$ cat config.mk
export PLATFORM = ihp-sg13g2
export DESIGN_NAME = multicycle_control_flat
export DESIGN_NICKNAME = d
export VERILOG_FILES = /design/src/rtl/multicycle_control_pkg.sv /design/src/rtl/multicycle_control_if.sv /design/src/rtl/multicycle_control_decode.sv /design/src/rtl/multicycle_control.sv /design/src/flat_wrapper.sv
export SDC_FILE = /design/constraint.sdc
export NUM_CORES = 1
export LEC_CHECK = 0
export BUFFER_PORTS_ARGS = -buffer_cell sg13g2_buf_4
export CAP_MARGIN = 25
export CORE_AREA = 20 20 83 86
export CTS_BUF_LIST = sg13g2_buf_16
export DETAILED_ROUTE_END_ITERATION = 12
export DIE_AREA = 0 0 103 106
export PLACE_DENSITY = 0.54
export SLEW_MARGIN = 20
export SYNTH_ARGS = -nofsm -noshare
export SYNTH_HDL_FRONTEND = slang
export SYNTH_SLANG_ARGS = --single-unit
$ cat constraint.sdc
create_clock -name clk -period 0.84 [get_ports clk]
set_input_delay 0.168 -clock clk [delete_from_list [all_inputs] [get_ports clk]]
set_output_delay 0.168 -clock clk [all_outputs]
set_load 0.03 [all_outputs]
$ cat src/rtl/multicycle_control_pkg.sv
// Shared constants and types for the multi-cycle RV32I control FSM.
// Holds the opcodes, state encodings, ALU op codes, mux selects and the strobe bundle.
package multicycle_control_pkg;

  localparam logic [6:0] OP_LOAD   = 7'b0000011;
  localparam logic [6:0] OP_STORE  = 7'b0100011;
  localparam logic [6:0] OP_RTYPE  = 7'b0110011;
  localparam logic [6:0] OP_ITYPE  = 7'b0010011;
  localparam logic [6:0] OP_BRANCH = 7'b1100011;

  localparam logic [3:0] S_FETCH     = 4'd0;
  localparam logic [3:0] S_DECODE    = 4'd1;
  localparam logic [3:0] S_MEM_ADDR  = 4'd2;
  localparam logic [3:0] S_MEM_READ  = 4'd3;
  localparam logic [3:0] S_MEM_WB    = 4'd4;
  localparam logic [3:0] S_MEM_WRITE = 4'd5;
  localparam logic [3:0] S_EXECUTE   = 4'd6;
  localparam logic [3:0] S_ALU_WB    = 4'd7;
  localparam logic [3:0] S_BRANCH    = 4'd8;
  localparam logic [3:0] S_TRAP      = 4'd9;

  localparam logic [2:0] ALUOP_ADD = 3'b000;
  localparam logic [2:0] ALUOP_SUB = 3'b001;
  localparam logic [2:0] ALUOP_R   = 3'b010;
  localparam logic [2:0] ALUOP_I   = 3'b011;

  localparam logic [1:0] SRC_A_PC    = 2'd0;
  localparam logic [1:0] SRC_A_REG   = 2'd1;
  localparam logic [1:0] SRC_A_OLDPC = 2'd2;
  localparam logic [1:0] SRC_B_REG   = 2'd0;
  localparam logic [1:0] SRC_B_FOUR  = 2'd1;
  localparam logic [1:0] SRC_B_IMM   = 2'd2;

  typedef enum logic [2:0] {
    CLS_LOAD,
    CLS_STORE,
    CLS_RTYPE,
    CLS_ITYPE,
    CLS_BRANCH,
    CLS_ILLEGAL
  } op_class_t;

  typedef struct packed {
    logic       pc_write;
    logic       pc_write_cond;
    logic       pc_source;
    logic       iord;
    logic       mem_read;
    logic       mem_write;
    logic       ir_write;
    logic       mem_to_reg;
    logic       reg_write;
    logic [1:0] alu_src_a;
    logic [1:0] alu_src_b;
    logic [2:0] alu_op;
    logic       illegal;
    logic       instr_done;
  } ctrl_t;

  function automatic op_class_t classify(input logic [6:0] opcode, input logic imm_alu_en);
    op_class_t cls;
    case (opcode)
      OP_LOAD:   cls = CLS_LOAD;
      OP_STORE:  cls = CLS_STORE;
      OP_RTYPE:  cls = CLS_RTYPE;
      OP_ITYPE:  cls = imm_alu_en ? CLS_ITYPE : CLS_ILLEGAL;
      OP_BRANCH: cls = CLS_BRANCH;
      default:   cls = CLS_ILLEGAL;
    endcase
    return cls;
  endfunction

endpackage

$ cat src/rtl/multicycle_control_if.sv
// Control <-> datapath bundle: instruction/flag inputs, memory handshake and datapath strobes.
// pc_load folds the conditional branch enable with the zero flag for the PC register.
interface multicycle_control_if;

  logic [6:0] opcode;
  logic       zero;
  logic       mem_ready;
  logic       pc_write;
  logic       pc_write_cond;
  logic       pc_source;
  logic       iord;
  logic       mem_read;
  logic       mem_write;
  logic       ir_write;
  logic       mem_to_reg;
  logic       reg_write;
  logic [1:0] alu_src_a;
  logic [1:0] alu_src_b;
  logic [2:0] alu_op;
  logic       pc_load;

  assign pc_load = pc_write | (pc_write_cond & zero);

  modport master (
    input  opcode, mem_ready,
    output pc_write, pc_write_cond, pc_source, iord, mem_read, mem_write,
           ir_write, mem_to_reg, reg_write, alu_src_a, alu_src_b, alu_op
  );

  modport slave (
    output opcode, zero, mem_ready,
    input  pc_write, pc_write_cond, pc_source, iord, mem_read, mem_write,
           ir_write, mem_to_reg, reg_write, alu_src_a, alu_src_b, alu_op, pc_load
  );

endinterface

$ cat src/rtl/multicycle_control_decode.sv
// Combinational strobe map from the current state, opcode class and memory handshake.
// Every strobe is forced low while reset is asserted so an in-flight write is dropped at once.
module control_decode
  import multicycle_control_pkg::*;
(
  input  logic       reset,
  input  logic [3:0] state,
  input  op_class_t  op_class,
  input  logic       mem_ready,
  output ctrl_t      ctrl
);

  always_comb begin
    ctrl = '0;
    if (!reset) begin
      case (state)
        S_FETCH: begin
          ctrl.iord      = 1'b0;
          ctrl.mem_read  = 1'b1;
          ctrl.alu_src_a = SRC_A_PC;
          ctrl.alu_src_b = SRC_B_FOUR;
          ctrl.alu_op    = ALUOP_ADD;
          ctrl.ir_write  = mem_ready;
          ctrl.pc_write  = mem_ready;
        end
        S_DECODE: begin
          ctrl.alu_src_a = SRC_A_OLDPC;
          ctrl.alu_src_b = SRC_B_IMM;
          ctrl.alu_op    = ALUOP_ADD;
        end
        S_MEM_ADDR: begin
          ctrl.alu_src_a = SRC_A_REG;
          ctrl.alu_src_b = SRC_B_IMM;
          ctrl.alu_op    = ALUOP_ADD;
        end
        S_MEM_READ: begin
          ctrl.iord     = 1'b1;
          ctrl.mem_read = 1'b1;
        end
        S_MEM_WB: begin
          ctrl.reg_write  = 1'b1;
          ctrl.mem_to_reg = 1'b1;
          ctrl.instr_done = 1'b1;
        end
        S_MEM_WRITE: begin
          ctrl.iord       = 1'b1;
          ctrl.mem_write  = 1'b1;
          ctrl.instr_done = mem_ready;
        end
        S_EXECUTE: begin
          ctrl.alu_src_a = SRC_A_REG;
          if (op_class == CLS_ITYPE) begin
            ctrl.alu_src_b = SRC_B_IMM;
            ctrl.alu_op    = ALUOP_I;
          end else begin
            ctrl.alu_src_b = SRC_B_REG;
            ctrl.alu_op    = ALUOP_R;
          end
        end
        S_ALU_WB: begin
          ctrl.reg_write  = 1'b1;
          ctrl.mem_to_reg = 1'b0;
          ctrl.instr_done = 1'b1;
        end
        S_BRANCH: begin
          ctrl.alu_src_a     = SRC_A_REG;
          ctrl.alu_src_b     = SRC_B_REG;
          ctrl.alu_op        = ALUOP_SUB;
          ctrl.pc_write_cond = 1'b1;
          ctrl.pc_source     = 1'b1;
          ctrl.instr_done    = 1'b1;
        end
        S_TRAP: begin
          ctrl.illegal = 1'b1;
        end
        default: ctrl = '0;
      endcase
    end
  end

endmodule

$ cat src/rtl/multicycle_control.sv
// Multi-cycle RV32I control FSM: state register, is_load capture and next-state logic.
// Output strobes come from control_decode; TRAP is left only through reset, so illegal is sticky.
module multicycle_control
  import multicycle_control_pkg::*;
#(
  parameter int unsigned STATE_W    = 4,
  parameter bit          IMM_ALU_EN = 1'b1
) (
  input  logic                clk,
  input  logic                reset,
  multicycle_control_if.master bus,
  output logic                illegal,
  output logic                instr_done,
  output logic [STATE_W-1:0]  state_dbg
);

  logic [3:0] state;
  logic [3:0] state_next;
  logic       is_load;
  op_class_t  op_class;
  ctrl_t      ctrl;

  assign op_class = classify(bus.opcode, IMM_ALU_EN);

  always_comb begin
    state_next = state;
    case (state)
      S_FETCH:     state_next = bus.mem_ready ? S_DECODE : S_FETCH;
      S_DECODE: begin
        case (op_class)
          CLS_LOAD, CLS_STORE: state_next = S_MEM_ADDR;
          CLS_RTYPE, CLS_ITYPE: state_next = S_EXECUTE;
          CLS_BRANCH:          state_next = S_BRANCH;
          default:             state_next = S_TRAP;
        endcase
      end
      S_MEM_ADDR:  state_next = is_load ? S_MEM_READ : S_MEM_WRITE;
      S_MEM_READ:  state_next = bus.mem_ready ? S_MEM_WB : S_MEM_READ;
      S_MEM_WB:    state_next = S_FETCH;
      S_MEM_WRITE: state_next = bus.mem_ready ? S_FETCH : S_MEM_WRITE;
      S_EXECUTE:   state_next = S_ALU_WB;
      S_ALU_WB:    state_next = S_FETCH;
      S_BRANCH:    state_next = S_FETCH;
      S_TRAP:      state_next = S_TRAP;
      default:     state_next = S_FETCH;
    endcase
  end

  always_ff @(posedge clk) begin
    if (reset) begin
      state   <= S_FETCH;
      is_load <= 1'b0;
    end else begin
      state <= state_next;
      if (state == S_DECODE) is_load <= (op_class == CLS_LOAD);
    end
  end

  control_decode u_decode (
    .reset     (reset),
    .state     (state),
    .op_class  (op_class),
    .mem_ready (bus.mem_ready),
    .ctrl      (ctrl)
  );

  assign bus.pc_write      = ctrl.pc_write;
  assign bus.pc_write_cond = ctrl.pc_write_cond;
  assign bus.pc_source     = ctrl.pc_source;
  assign bus.iord          = ctrl.iord;
  assign bus.mem_read      = ctrl.mem_read;
  assign bus.mem_write     = ctrl.mem_write;
  assign bus.ir_write      = ctrl.ir_write;
  assign bus.mem_to_reg    = ctrl.mem_to_reg;
  assign bus.reg_write     = ctrl.reg_write;
  assign bus.alu_src_a     = ctrl.alu_src_a;
  assign bus.alu_src_b     = ctrl.alu_src_b;
  assign bus.alu_op        = ctrl.alu_op;
  assign illegal           = ctrl.illegal;
  assign instr_done        = ctrl.instr_done;
  assign state_dbg         = STATE_W'(state);

endmodule

$ cat src/flat_wrapper.sv
// flat-port wrapper written by rule: the top's interface ports become plain ports
module multicycle_control_flat import multicycle_control_pkg::*;
#(
  parameter int unsigned STATE_W    = 4,
  parameter bit          IMM_ALU_EN = 1'b1
)
  (clk, reset, illegal, instr_done, state_dbg, bus_opcode, bus_mem_ready, bus_pc_write, bus_pc_write_cond, bus_pc_source, bus_iord, bus_mem_read, bus_mem_write, bus_ir_write, bus_mem_to_reg, bus_reg_write, bus_alu_src_a, bus_alu_src_b, bus_alu_op);
  multicycle_control_if bus_i ();
  input  logic clk;
  input  logic reset;
  output logic illegal;
  output logic instr_done;
  output logic [STATE_W-1:0] state_dbg;
  input wire logic [$bits(bus_i.opcode)-1:0] bus_opcode;
  input wire logic [$bits(bus_i.mem_ready)-1:0] bus_mem_ready;
  output wire logic [$bits(bus_i.pc_write)-1:0] bus_pc_write;
  output wire logic [$bits(bus_i.pc_write_cond)-1:0] bus_pc_write_cond;
  output wire logic [$bits(bus_i.pc_source)-1:0] bus_pc_source;
  output wire logic [$bits(bus_i.iord)-1:0] bus_iord;
  output wire logic [$bits(bus_i.mem_read)-1:0] bus_mem_read;
  output wire logic [$bits(bus_i.mem_write)-1:0] bus_mem_write;
  output wire logic [$bits(bus_i.ir_write)-1:0] bus_ir_write;
  output wire logic [$bits(bus_i.mem_to_reg)-1:0] bus_mem_to_reg;
  output wire logic [$bits(bus_i.reg_write)-1:0] bus_reg_write;
  output wire logic [$bits(bus_i.alu_src_a)-1:0] bus_alu_src_a;
  output wire logic [$bits(bus_i.alu_src_b)-1:0] bus_alu_src_b;
  output wire logic [$bits(bus_i.alu_op)-1:0] bus_alu_op;
  assign bus_i.opcode = bus_opcode;
  assign bus_i.mem_ready = bus_mem_ready;
  assign bus_pc_write = bus_i.pc_write;
  assign bus_pc_write_cond = bus_i.pc_write_cond;
  assign bus_pc_source = bus_i.pc_source;
  assign bus_iord = bus_i.iord;
  assign bus_mem_read = bus_i.mem_read;
  assign bus_mem_write = bus_i.mem_write;
  assign bus_ir_write = bus_i.ir_write;
  assign bus_mem_to_reg = bus_i.mem_to_reg;
  assign bus_reg_write = bus_i.reg_write;
  assign bus_alu_src_a = bus_i.alu_src_a;
  assign bus_alu_src_b = bus_i.alu_src_b;
  assign bus_alu_op = bus_i.alu_op;
  multicycle_control #(.STATE_W(STATE_W), .IMM_ALU_EN(IMM_ALU_EN)) u_core (.clk(clk), .reset(reset), .bus(bus_i), .illegal(illegal), .instr_done(instr_done), .state_dbg(state_dbg));
endmodule
==> impl_summary.txt, run 1 <==
----------------------------------------------------
[Run status]
  Result of the run ... finished with violations
  Failing checks ... setup timing

[Routing]
  DRT antenna net count ... 0
  Count of routing violations after the opening detailed-route iteration ... 55
  Detail-routed net length per standard cell ... roughly 23 um
  Total via count after detailed routing ... 858
  Per-cell via count in the routed design ... 5.138
  Detailed-routing iteration count for the pre-antenna-repair pass ... 4
  Total detailed-routing wirelength ... between 3000 and 4000 um
  Number of design rule violations left after detail routing ... 0

[Finish]
  Final core utilization ... a little over three fifths
  Most frequent cells in the layout ... buf_1 (35), buf_8 (26), buf_4 (15)
  Area occupied by registers ... approximately 250 um2
  Filler cell count in the final layout ... around 210
  # diodes ... 0
  Layout cell share with drive strength beyond 1 ... between 40% and 50%
  Final nets ... 178
  Footprint of the multi-input gates ... slightly above 700 um2
  Non-filler cells in the finished layout ... about 170
  Synthesis-to-finish area growth ... 148.7%
  Leading cell type in the layout, fill and taps excluded ... buf_1

[Worst setup path]
  Crit start category ... input port
  CP required ... roughly 670 ps
  Endpoint kind of the worst setup timing path ... primary output
  Worst flop-to-flop path startpoint ... u_core.state_dbg[1]$_SDFF_PP0_
  Data arrival, critical path ... around 920 ps
  Crit path from ... bus_opcode[3]
  Largest fanout of any net on the critical path ... 2
  Path type of the worst setup path ... input port to primary output

[Synth]
  Post-synthesis sequential area ratio ... 25.67%
  Synth area leader ... dfrbpq_1
  Fraction of synthesized cell area taken by the top area cell type ... around a quarter
  Post-synthesis instance total ... 79
  Number of synthesized register bits ... 5
  Leading cell types by total area after synthesis ... dfrbpq_1 (26%), nor3_1 (7.6%), nor2_1 (6.8%)
  Synth Area per Inst ... ~12 um2
  Post-synth design cell area ... roughly 950 um2
  Synth warnings ... 2
  Netlist cell types ... 27

[Clock network]
  Maximum buffer depth of the clock tree ... 2
  Cell chosen for the clock root ... buf_16
  Quantity of hold-fixing buffers added after cts ... 0
  Number of CTS-inserted buffers ... 3
  Number of levels in the clock H-tree ... 1
  Sinks on the clock net ... 5
  Worst-skew pair later-pin latency ... ~120 ps
  Clock slew seen by the registers of the worst setup and hold paths ... 20 ps
  Clock tree from TritonCTS ... built

[Global route]
  Wire length of the first global-routing pass ... slightly below 6000 um
  Total grt overflow ... 0
  Number of global-route vias before repair ... 868
  Initial antenna violation count ... 0
  Pin count of the biggest net entering global routing ... 9
  Tot GR Track Use ... approximately 4.9%

[STA]
  Final setup violation count ... 22
  Number of hold violations in the final report ... 0
  Slew headroom ... between 90% and 100%
  Max Clock Freq ... about 0.92 GHz
  Final worst-path cycle share ... 129.8%
  Post-route worst setup slack ... -250.2 ps
  Tightest Pin Transition ... 163.2 ps
  Fin crit period ... 1090 ps
  Final count of pins violating max slew ... 0
  Clock Skew ... about 1.7 ps
  Number of max-fanout violations in the final report ... 0
  RSZ-0062 raised after global routing ... yes

[Placement]
  RePlAce Congestion ... between 0.5 and 0.6
  Number of buffers added on ports ... 30
  HPWL after DPL ... 2748 um
  Placed Instances ... 145

[Floorplan]
  Core Region ... about 3800 um2
  Vert. Die Dim ... between 100 and 150 um
  Boundary pin count ... 32
  Tap Count ... 0
  Initial core utilization ... between 20% and 30%
  Total die area ... between 10000 and 15000 um2
  Die X ... 103 um
  Site row count ... 16

[Hold path]
  Hold Crit Class ... input port to flop
  Critical hold path startpoint ... bus_mem_ready

[Pwr]
  VDD IR-drop max ... 12.42 mV
  Pwr/cell area ... between 500 and 600 nW/um2
  Leakage component of the power ... around 120 nW

[Run]
  Max Cap Viol ... 0

----------------------------------------------------
[flip-flops by register name, indices dropped and copies added, names as in the netlist]
register / count
u_core.state_dbg: 4
u_core.is_load: 1
[cells in the mapped netlist, drive strengths merged]
master / number
a21o: 4
a21oi: 4
a221oi: 2
a22oi: 3
and2: 3
buf: 7
dfrbpq: 5
inv: 5
mux2: 1
nand2: 3
nand2b: 3
nand3: 2
nand3b: 2
nand4: 1
nor2: 9
nor3: 8
nor4: 2
o21ai: 5
or2: 5
or4: 1
tiehi: 1
tielo: 1
xnor2: 2
[stage by stage]
step	total power, mW	worst slack [ps]	TNS [ps]	hold slack (ps)	cell area, um2
final	1.351	-250.2	-3129	351.1	2373
after global routing	1.398	-340.1	-4315	364.7	2373
after CTS	1.317	-178.1	-2843	332.6	2197
after detailed placement	0.6110	-207.9	-1733	326.9	1722
after global placement	0.6096	-196.5	-1634	319.4	1722
after floorplan	0.5005	-441.2	-2464	220.7	1119
[logic make-up after synthesis]
group	synth area share [%]
AOI/OAI and AO/OA	20.33
xor gates and xnor gates	3.042
buffers and inverters	9.127
DFF	25.67
muxes	1.901
other	1.521
and+or+nand+nor	38.41
[worst max-delay path, cell delays in order]
cell and delay (ps):
buf_4 60, or2_1 120, nor4_2 140, nand4_1 190
a21oi_1 110, buf_4 130
[layer usage]
| layer | vias up | routed length, um | track usage (%) |
|---|---|---|---|
| Metal1 | 446 | - | - |
| Metal2 | 386 | 2230 | 14.16 |
| Metal3 | 26 | 1495 | 6.682 |
| Metal4 | 0 | 129 | 0 |
| Metal5 | - | 0 | 0 |
[worst paths after layout]
path                                    endpoint  slack, ps  cells past startpoint
setup / recovery                bus_alu_src_b[1]       -250                      6
hold / removal    u_core.state_dbg[0]$_SDFF_PP0_        350                      4
setup reg to reg  u_core.state_dbg[2]$_SDFF_PP0_       -170                      6
hold reg to reg      u_core.is_load$_SDFFE_PP0P_        360                      2
[timing repair]
action / CTS / global route
gates resized for setup: 37 / 20
pin swaps: 12 / 17
setup endpoints to repair: 22 / 23
cloned: 0 / 0
setup buffers: 15 / 8
[where the power goes]
group	switching, mW	internal, mW
combinational	0.166	0.198
sequential	0.0110	0.337
clock	0.118	0.521
total	0.294	1.06
[final cells by class]
| cell class | count | share of cell area [%] |
|---|---|---|
| flip-flops and latches | 5 | 10.63 |
| tie cells | 6 | 1.835 |
| inverters | 5 | 1.606 |
| repair buffers | 87 | 49.92 |
| multi-input cells | 60 | 30.05 |
| clock inverters | 1 | 0.2294 |
| clock buffers | 3 | 5.734 |
Power figures use the tool's default switching activity.
==> run 2: changes to the inputs <==
Settings changed: BUFFER_PORTS_ARGS -buffer_cell sg13g2_buf_4 to -buffer_cell sg13g2_buf_2, CORE_AREA 20 20 83 86 to 18 18 81 84, DIE_AREA 0 0 103 106 to 0 0 99 102, PLACE_DENSITY 0.54 to 0.52.
Clock period 0.84 ns to 1.4 ns, I/O delays scaled along.
==> impl_summary.txt, run 2 (same netlist as run 1, synthesis figures left out) <==
----------------------------------------------------
[Worst setup path]
  Critical path cell sequence ... buf_2 -> xnor2_1 -> or2_1 -> a21oi_1 -> buf_2
  Endpoint kind of the worst setup timing path ... primary output
  Crit start category ... flop
  CP max stage delay ... 250 ps (+60 ps)
  R2R setup slack ... 350 ps (+520 ps)
  Worst R2R Path Depth ... 6 (unchanged)
  CP max stage cell ... dfrbpq_1
  Number of buffer and inverter instances along the worst setup path ... 2 (unchanged)
  Worst flop-to-flop path startpoint ... u_core.state_dbg[2]$_SDFF_PP0_
  CP required ... 1120 ps (+450 ps)
  Family with the most delay on the worst path ... buffers and inverters
  Path type of the worst setup path ... flop to primary output
  Largest fanout of any net on the critical path ... 8 (+6)
  Data arrival, critical path ... 990 ps (+70 ps)
  Reg-to-reg critical path endpoint ... u_core.state_dbg[0]$_SDFF_PP0_
  Most repeated library cell on the critical path ... buf_2

[Pwr]
  VDD IR-drop max ... 2.862 mV (-77%)
  Leakage component of the power ... 167.6 nW (+44%)
  Relative contribution of sequential cells to total power ... 29.5% (+3.7 points)
  Switching power as a share of total power ... 20.32% (-1.5 points)
  Total power after layout ... 0.6996 mW (-48%)
  Part of the power in combinational logic ... 16.5% (-10 points)
  Total internal power ... 0.5573 mW (-47%)
  Switching power summed over all nets ... 0.1421 mW (-52%)
  Clock network power share ... 54.0% (+6.7 points)
  Pwr/cell area ... 499.5 nW/um2 (-12%)

[Routing]
  Routed length on Metal2 ... 1310 um (-41%)
  Per-cell via count in the routed design ... 5.422 (+5.5%)
  Detailed-routing iteration count for the pre-antenna-repair pass ... 4 (unchanged)
  Count of routing violations after the opening detailed-route iteration ... 55 (unchanged)
  DRT antenna net count ... 0 (unchanged)
  Detailed-routed wire length on Metal3 ... 1371 um (-8.3%)
  Detail-routed net length per standard cell ... 23.21 um (+0.53%)
  Number of design rule violations left after detail routing ... 0 (unchanged)
  Total via count after detailed routing ... 629 (-27%)
  Metal4 WL post-DR ... 11 um (-91%)
  Total detailed-routing wirelength ... 2692 um (-30%)

[Floorplan]
  Total die area ... 10100 um2 (-7.5%)
  Core Region ... 4010 um2 (+6.2%)
  Vert. Die Dim ... 102 um (-3.8%)
  Tap Count ... 0 (unchanged)
  Die X ... 99 um (-3.9%)
  Initial core utilization ... 23.80% (-1.5 points)
  Boundary pin count ... 32 (unchanged)
  Site row count ... 17 (+1)

[Global route]
  Wire length of the first global-routing pass ... 4413 um (-25%)
  Initial antenna violation count ... 0 (unchanged)
  Tot GR Track Use ... 3.984% (-0.94 points)
  Number of global-route vias before repair ... 693 (-20%)
  Total grt overflow ... 0 (unchanged)
  Pin count of the biggest net entering global routing ... 9 (unchanged)

[STA]
  Final setup violation count ... 0 (-100%)
  Post-route worst setup slack ... 128.3 ps (+378.6 ps)
  Final worst-path cycle share ... between 90% and 100%
  Slew headroom ... 92.50% (-0.99 points)
  Number of max-fanout violations in the final report ... 0 (unchanged)
  Max Clock Freq ... between 0.7 and 0.8 GHz
  Clock Skew ... 0.2045 ps (-1.500 ps)
  RSZ-0062 raised after global routing ... no
  Sum of negative setup slack ... 0 ps (+3129 ps)
  Final count of pins violating max slew ... 0 (unchanged)
  Tightest Pin Transition ... 188.1 ps (+24.92 ps)
  Number of hold violations in the final report ... 0 (unchanged)
  Fin crit period ... 1272 ps

[Finish]
  Layout cell share with drive strength beyond 1 ... 35.34% (-14 points)
  Leading cell type in the layout, fill and taps excluded ... buf_2
  Final core utilization ... 34.93% (-28 points)
  Most frequent cells in the layout ... buf_2 (33), nor2_1 (9), nor3_1 (8)
  # diodes ... 0 (unchanged)
  Filler cell count in the final layout ... 291 (+41%)
  Synthesis-to-finish area growth ... 46.77%
  Non-filler cells in the finished layout ... 116 (-31%)
  Final nets ... 127 (-29%)
  Flip-flop count of the largest register after layout ... 4 (unchanged)

[Clock network]
  Number of levels in the clock H-tree ... 1 (unchanged)
  Clock slew seen by the registers of the worst setup and hold paths ... 20 ps (about the same)
  Worst-skew pair later-pin latency ... 120 ps (about the same)
  Clock tree from TritonCTS ... built
  Number of setup buffers added after CTS ... 0 (-15)
  Maximum buffer depth of the clock tree ... 2 (unchanged)
  Sinks on the clock net ... 5 (unchanged)
  Cell chosen for the clock root ... buf_16
  Number of CTS-inserted buffers ... 3 (unchanged)
  Quantity of hold-fixing buffers added after cts ... 0 (unchanged)
  Number of gates resized after CTS ... 0 (-100%)

[Placement]
  Placed Instances ... 112 (-23%)
  Number of buffers added on ports ... 30 (unchanged)
  RePlAce Congestion ... 0.5328 (-1.8%)
  Worst slack, placed ... 139.4 ps (+347.3 ps)
  HPWL after DPL ... 2286 um (-17%)

[Run status]
  Result of the run ... complete, no violations

[Hold path]
  Hold Path Depth ... 2 (-2)
  Critical hold path startpoint ... u_core.is_load$_SDFFE_PP0P_
  Hold Crit Class ... flop to flop
  Hold path endpoint ... u_core.is_load$_SDFFE_PP0P_

[Run]
  Max Cap Viol ... 0 (unchanged)

----------------------------------------------------
## run 2: how the worst max path moves through the flow
stage / from / to / slack, ps / cells after the start
after detailed placement: bus_opcode[2] / bus_alu_src_b[1] / 140 / 6
after global routing: u_core.state_dbg[1]$_SDFF_PP0_ / bus_alu_src_b[1] / 10 / 5
after global placement: bus_opcode[0] / bus_alu_src_b[1] / 160 / 6
after floorplan: reset / bus_pc_write / -10 / 5
after CTS: u_core.state_dbg[1]$_SDFF_PP0_ / bus_alu_src_b[1] / 130 / 5
final: u_core.state_dbg[1]$_SDFF_PP0_ / bus_alu_src_b[1] / 130 / 5
## run 2: power groups by stage
stage	logic [mW]	clock network, mW	registers (mW)
floorplan	0.0800	0	0.210
detailed placement	0.116	0	0.208
CTS	0.116	0.382	0.207
global placement	0.116	0	0.208
finish	0.115	0.378	0.207
global route	0.128	0.394	0.208
## run 2: layout make-up
class | count | area [um2] | share of cell area, %
clock buffers | 3 | 136.1 | 9.715
inverters | 5 | 27.22 | 1.943
repair buffers | 36 | 321.1 | 22.93
multi-input cells | 60 | 620.5 | 44.30
clock inverters | 1 | 5.443 | 0.3886
tie cells | 6 | 43.55 | 3.109
flip-flops and latches | 5 | 246.8 | 17.62
## run 2: tightest hold or removal path, cell delays in order, from the launching register on
cell and delay (ps):
dfrbpq_1 190, o21ai_1 50, a21oi_1 50
## run 2: through the flow
stage,cell area (um2),hold slack (ps)
after detailed placement,1259,328.5
after global routing,1401,355.0
after CTS,1401,334.0
after global placement,1259,314.9
after floorplan,1029,284.4
final,1401,327.6
## run 2: metal layers
| metal | vias up | share of wire, % | GRT usage [%] |
|---|---|---|---|
| Metal5 | - | 0 | 0 |
| Metal3 | 2 | 51 | 6.689 |
| Metal4 | 0 | 0.41 | 0 |
| Metal2 | 281 | 49 | 9.497 |
| Metal1 | 346 | - | - |
==> run 3: changes to the inputs <==
Settings changed: ABC_AREA from default to 1, PLACE_DENSITY 0.52 to 0.53.
==> impl_summary.txt, run 3 <==
----------------------------------------------------
[Worst setup path]
  Crit start category ... flop
  Worst flop-to-flop path startpoint ... u_core.state_dbg[0]$_SDFF_PP0_
  CP max stage cell ... dfrbpq_1
  Data arrival, critical path ... 1000 ps (about the same)
  Endpoint kind of the worst setup timing path ... primary output
  Worst R2R Path Depth ... 6 (unchanged)
  CP required ... 1120 ps (about the same)
  Reg-to-reg critical path endpoint ... u_core.state_dbg[3]$_SDFF_PP0_
  Critical path cell sequence ... inv_4 -> nor2_2 -> nand2_2 -> nor2_1 -> nand3_1 -> o21ai_1 -> buf_2
  CP max stage delay ... 230 ps (-20 ps)
  Largest fanout of any net on the critical path ... 4 (-4)
  Path type of the worst setup path ... flop to primary output
  R2R setup slack ... 480 ps (+130 ps)

[Pwr]
  Part of the power in combinational logic ... 20.1% (+3.6 points)
  Total internal power ... 0.5743 mW (+3.0%)
  Leakage component of the power ... 167.3 nW (-0.21%)
  Clock network power share ... 50.5% (-3.5 points)
  VDD IR-drop max ... 3.540 mV (+24%)
  Relative contribution of sequential cells to total power ... 29.5% (about the same)
  Pwr/cell area ... 535.9 nW/um2 (+7.3%)
  Switching power as a share of total power ... 23.96% (+3.6 points)
  Switching power summed over all nets ... 0.1810 mW (+27%)
  Total power after layout ... 0.7554 mW (+8.0%)

[Clock network]
  Clock slew seen by the registers of the worst setup and hold paths ... 20 ps (about the same)
  Clock tree from TritonCTS ... built
  Worst-skew pair later-pin latency ... 120 ps (about the same)
  Number of levels in the clock H-tree ... 1 (unchanged)
  Cell chosen for the clock root ... buf_16
  Maximum buffer depth of the clock tree ... 2 (unchanged)
  Sinks on the clock net ... 5 (unchanged)
  Number of CTS-inserted buffers ... 3 (unchanged)
  Quantity of hold-fixing buffers added after cts ... 0 (unchanged)

[Synth]
  Post-synthesis instance total ... 98 (+24%)
  Most numerous cell in the Yosys netlist ... nor2_1
  Fraction of synthesized cell area taken by the top area cell type ... 24.82% (-0.85 points)
  Dominant synthesized flop cell ... dfrbpq_1
  Synth warnings ... 2 (unchanged)
  Top post-synthesis cells by count ... nor2_1 (22), nand2_1 (15), inv_1 (11)
  Synth area leader ... dfrbpq_1
  Netlist cell types ... 17 (-37%)
  Number of synthesized register bits ... 5 (unchanged)
  Leading cell types by total area after synthesis ... dfrbpq_1 (25%), nor2_1 (16%), nand2_1 (11%)
  Post-synth design cell area ... 987.0 um2 (+3.4%)
  Post-synthesis sequential area ratio ... 24.82% (-0.85 points)
  Synth Area per Inst ... 10.07 um2 (-17%)

[STA]
  Clock Skew ... 0.5619 ps (+0.3574 ps)
  Final setup violation count ... 0 (unchanged)
  Number of hold violations in the final report ... 0 (unchanged)
  Sum of negative setup slack ... 0 ps (unchanged)
  Slew headroom ... 91.82% (-0.68 points)
  Final count of pins violating max slew ... 0 (unchanged)
  RSZ-0062 raised after global routing ... no
  Post-route worst setup slack ... 115.0 ps (-13.30 ps)
  Tightest Pin Transition ... 205.1 ps (+17.07 ps)
  Min Hold Slack ... 341.4 ps (+13.87 ps)
  Number of max-fanout violations in the final report ... 0 (unchanged)
  Final worst-path cycle share ... 91.78% (+0.95 points)
  Fin crit period ... 1285 ps (+13.30 ps)
  Max Clock Freq ... 0.7782 GHz (-1.0%)

[Hold path]
  Critical hold path startpoint ... u_core.is_load$_SDFFE_PP0P_
  Hold path endpoint ... u_core.is_load$_SDFFE_PP0P_
  Hold Crit Class ... flop to flop
  Hold Path Depth ... 2 (unchanged)

[Global route]
  Global routing Metal3 resource utilization ... 5.091% (-1.6 points)
  Wire length of the first global-routing pass ... 4276 um (-3.1%)
  Number of global-route vias before repair ... 675 (-2.6%)
  Tot GR Track Use ... 3.922% (-0.063 points)
  Total grt overflow ... 0 (unchanged)
  Global routing Metal2 resource utilization ... 11.24% (+1.7 points)
  Metal4 usage ... 0% (unchanged)
  Initial antenna violation count ... 0 (unchanged)
  Pin count of the biggest net entering global routing ... 7 (-2)
  GRT Max-Usage Layer ... Metal2

[Routing]
  DRT antenna net count ... 0 (unchanged)
  Total via count after detailed routing ... 638 (+1.4%)
  Detail-routed net length per standard cell ... 19.56 um (-16%)
  Number of design rule violations left after detail routing ... 0 (unchanged)
  Total detailed-routing wirelength ... 2601 um (-3.4%)
  Count of routing violations after the opening detailed-route iteration ... 52 (-5.5%)
  Per-cell via count in the routed design ... 4.797 (-12%)
  Detailed-routing iteration count for the pre-antenna-repair pass ... 4 (unchanged)

[Floorplan]
  Die X ... 99 um (unchanged)
  Vert. Die Dim ... 102 um (unchanged)
  Total die area ... 10100 um2 (unchanged)
  Tap Count ... 0 (unchanged)
  Initial core utilization ... 24.62% (+0.81 points)
  Site row count ... 17 (unchanged)
  Boundary pin count ... 32 (unchanged)
  Core Region ... 4010 um2 (unchanged)

[Finish]
  Synthesis-to-finish area growth ... 42.83%
  # diodes ... 0 (unchanged)
  Filler cell count in the final layout ... 284 (-2.4%)
  Layout cell share with drive strength beyond 1 ... 37.59% (+2.2 points)
  Final nets ... 144 (+13%)
  Flip-flop count of the largest register after layout ... 4 (unchanged)
  Most frequent cells in the layout ... buf_2 (30), nor2_1 (22), nand2_1 (15)
  Leading cell type in the layout, fill and taps excluded ... buf_2

[Placement]
  Number of buffers added on ports ... 30 (unchanged)
  HPWL after DPL ... 2265 um (-0.91%)
  Worst slack, placed ... 128.2 ps (-11.19 ps)
  RePlAce Congestion ... 0.5488 (+3.0%)

[Run status]
  Result of the run ... complete, no violations

[Run]
  Max Cap Viol ... 0 (unchanged)

----------------------------------------------------
run 3: worst max-delay path, delay by kind of cell, from the launching register on:
family	cells	cell delay, ps
AOI/OAI and AO/OA	1	60
buffers and inverters	2	180
DFF	1	230
and+or+nand+nor	4	420
run 3: kinds of logic after synthesis:
kind of cell | share of synthesized area, %
AOI/OAI and AO/OA | 7.353
buffers and inverters | 13.05
DFF | 24.82
other | 1.471
and+or+nand+nor | 53.31
run 3: worst max path at each step:
stage                     cells after the start                           start          endpoint
after global routing                          7  u_core.state_dbg[2]$_SDFF_PP0_  bus_alu_src_b[1]
after global placement                        7                   bus_opcode[2]  bus_alu_src_b[1]
after detailed placement                      7                   bus_opcode[2]  bus_alu_src_b[1]
after floorplan                               4  u_core.state_dbg[2]$_SDFF_PP0_      bus_pc_write
final                                         7  u_core.state_dbg[2]$_SDFF_PP0_  bus_alu_src_b[1]
after CTS                                     7  u_core.state_dbg[1]$_SDFF_PP0_  bus_alu_src_b[1]
run 3: layout make-up:
type | instances | area [um2] | share of cell area (%)
Tie cell | 6 | 43.55 | 3.089
Clock inverter | 1 | 5.443 | 0.3861
Inverter | 17 | 107.1 | 7.593
Timing Repair Buffer | 30 | 272.2 | 19.31
Multi-Input combinational cell | 71 | 598.8 | 42.47
Clock buffer | 3 | 136.1 | 9.653
Sequential cell | 5 | 246.8 | 17.50
run 3: routing by layer:
metal	up-vias	wire (um)
Metal3	6	951
Metal5	-	0
Metal4	0	15
Metal1	362	-
Metal2	270	1633
run 3: metrics by stage:
stage / cells / area, um2 / util [%]
after floorplan: 102 / 1016 / -
after global placement: 129 / 1266 / 31.58
after detailed placement: 129 / 1266 / 31.58
after CTS: 133 / 1408 / 35.11
after global routing: 133 / 1410 / 35.16
final: 133 / 1410 / 35.16
run 3: repair_timing:
action	CTS	global route
setup buffers	0	0
gates resized for setup	0	1
endpoints found under the setup margin	0	1
run 3: power groups by stage:
stage          Sequential (mW)  Combinational [mW]  Clock [mW]
5_1_grt                  0.224               0.170       0.394
6_report                 0.223               0.152       0.381
3_5_place_dp             0.224               0.154           0
3_3_place_gp             0.224               0.153           0
4_1_cts                  0.222               0.154       0.385
2_1_floorplan            0.228              0.0954           0
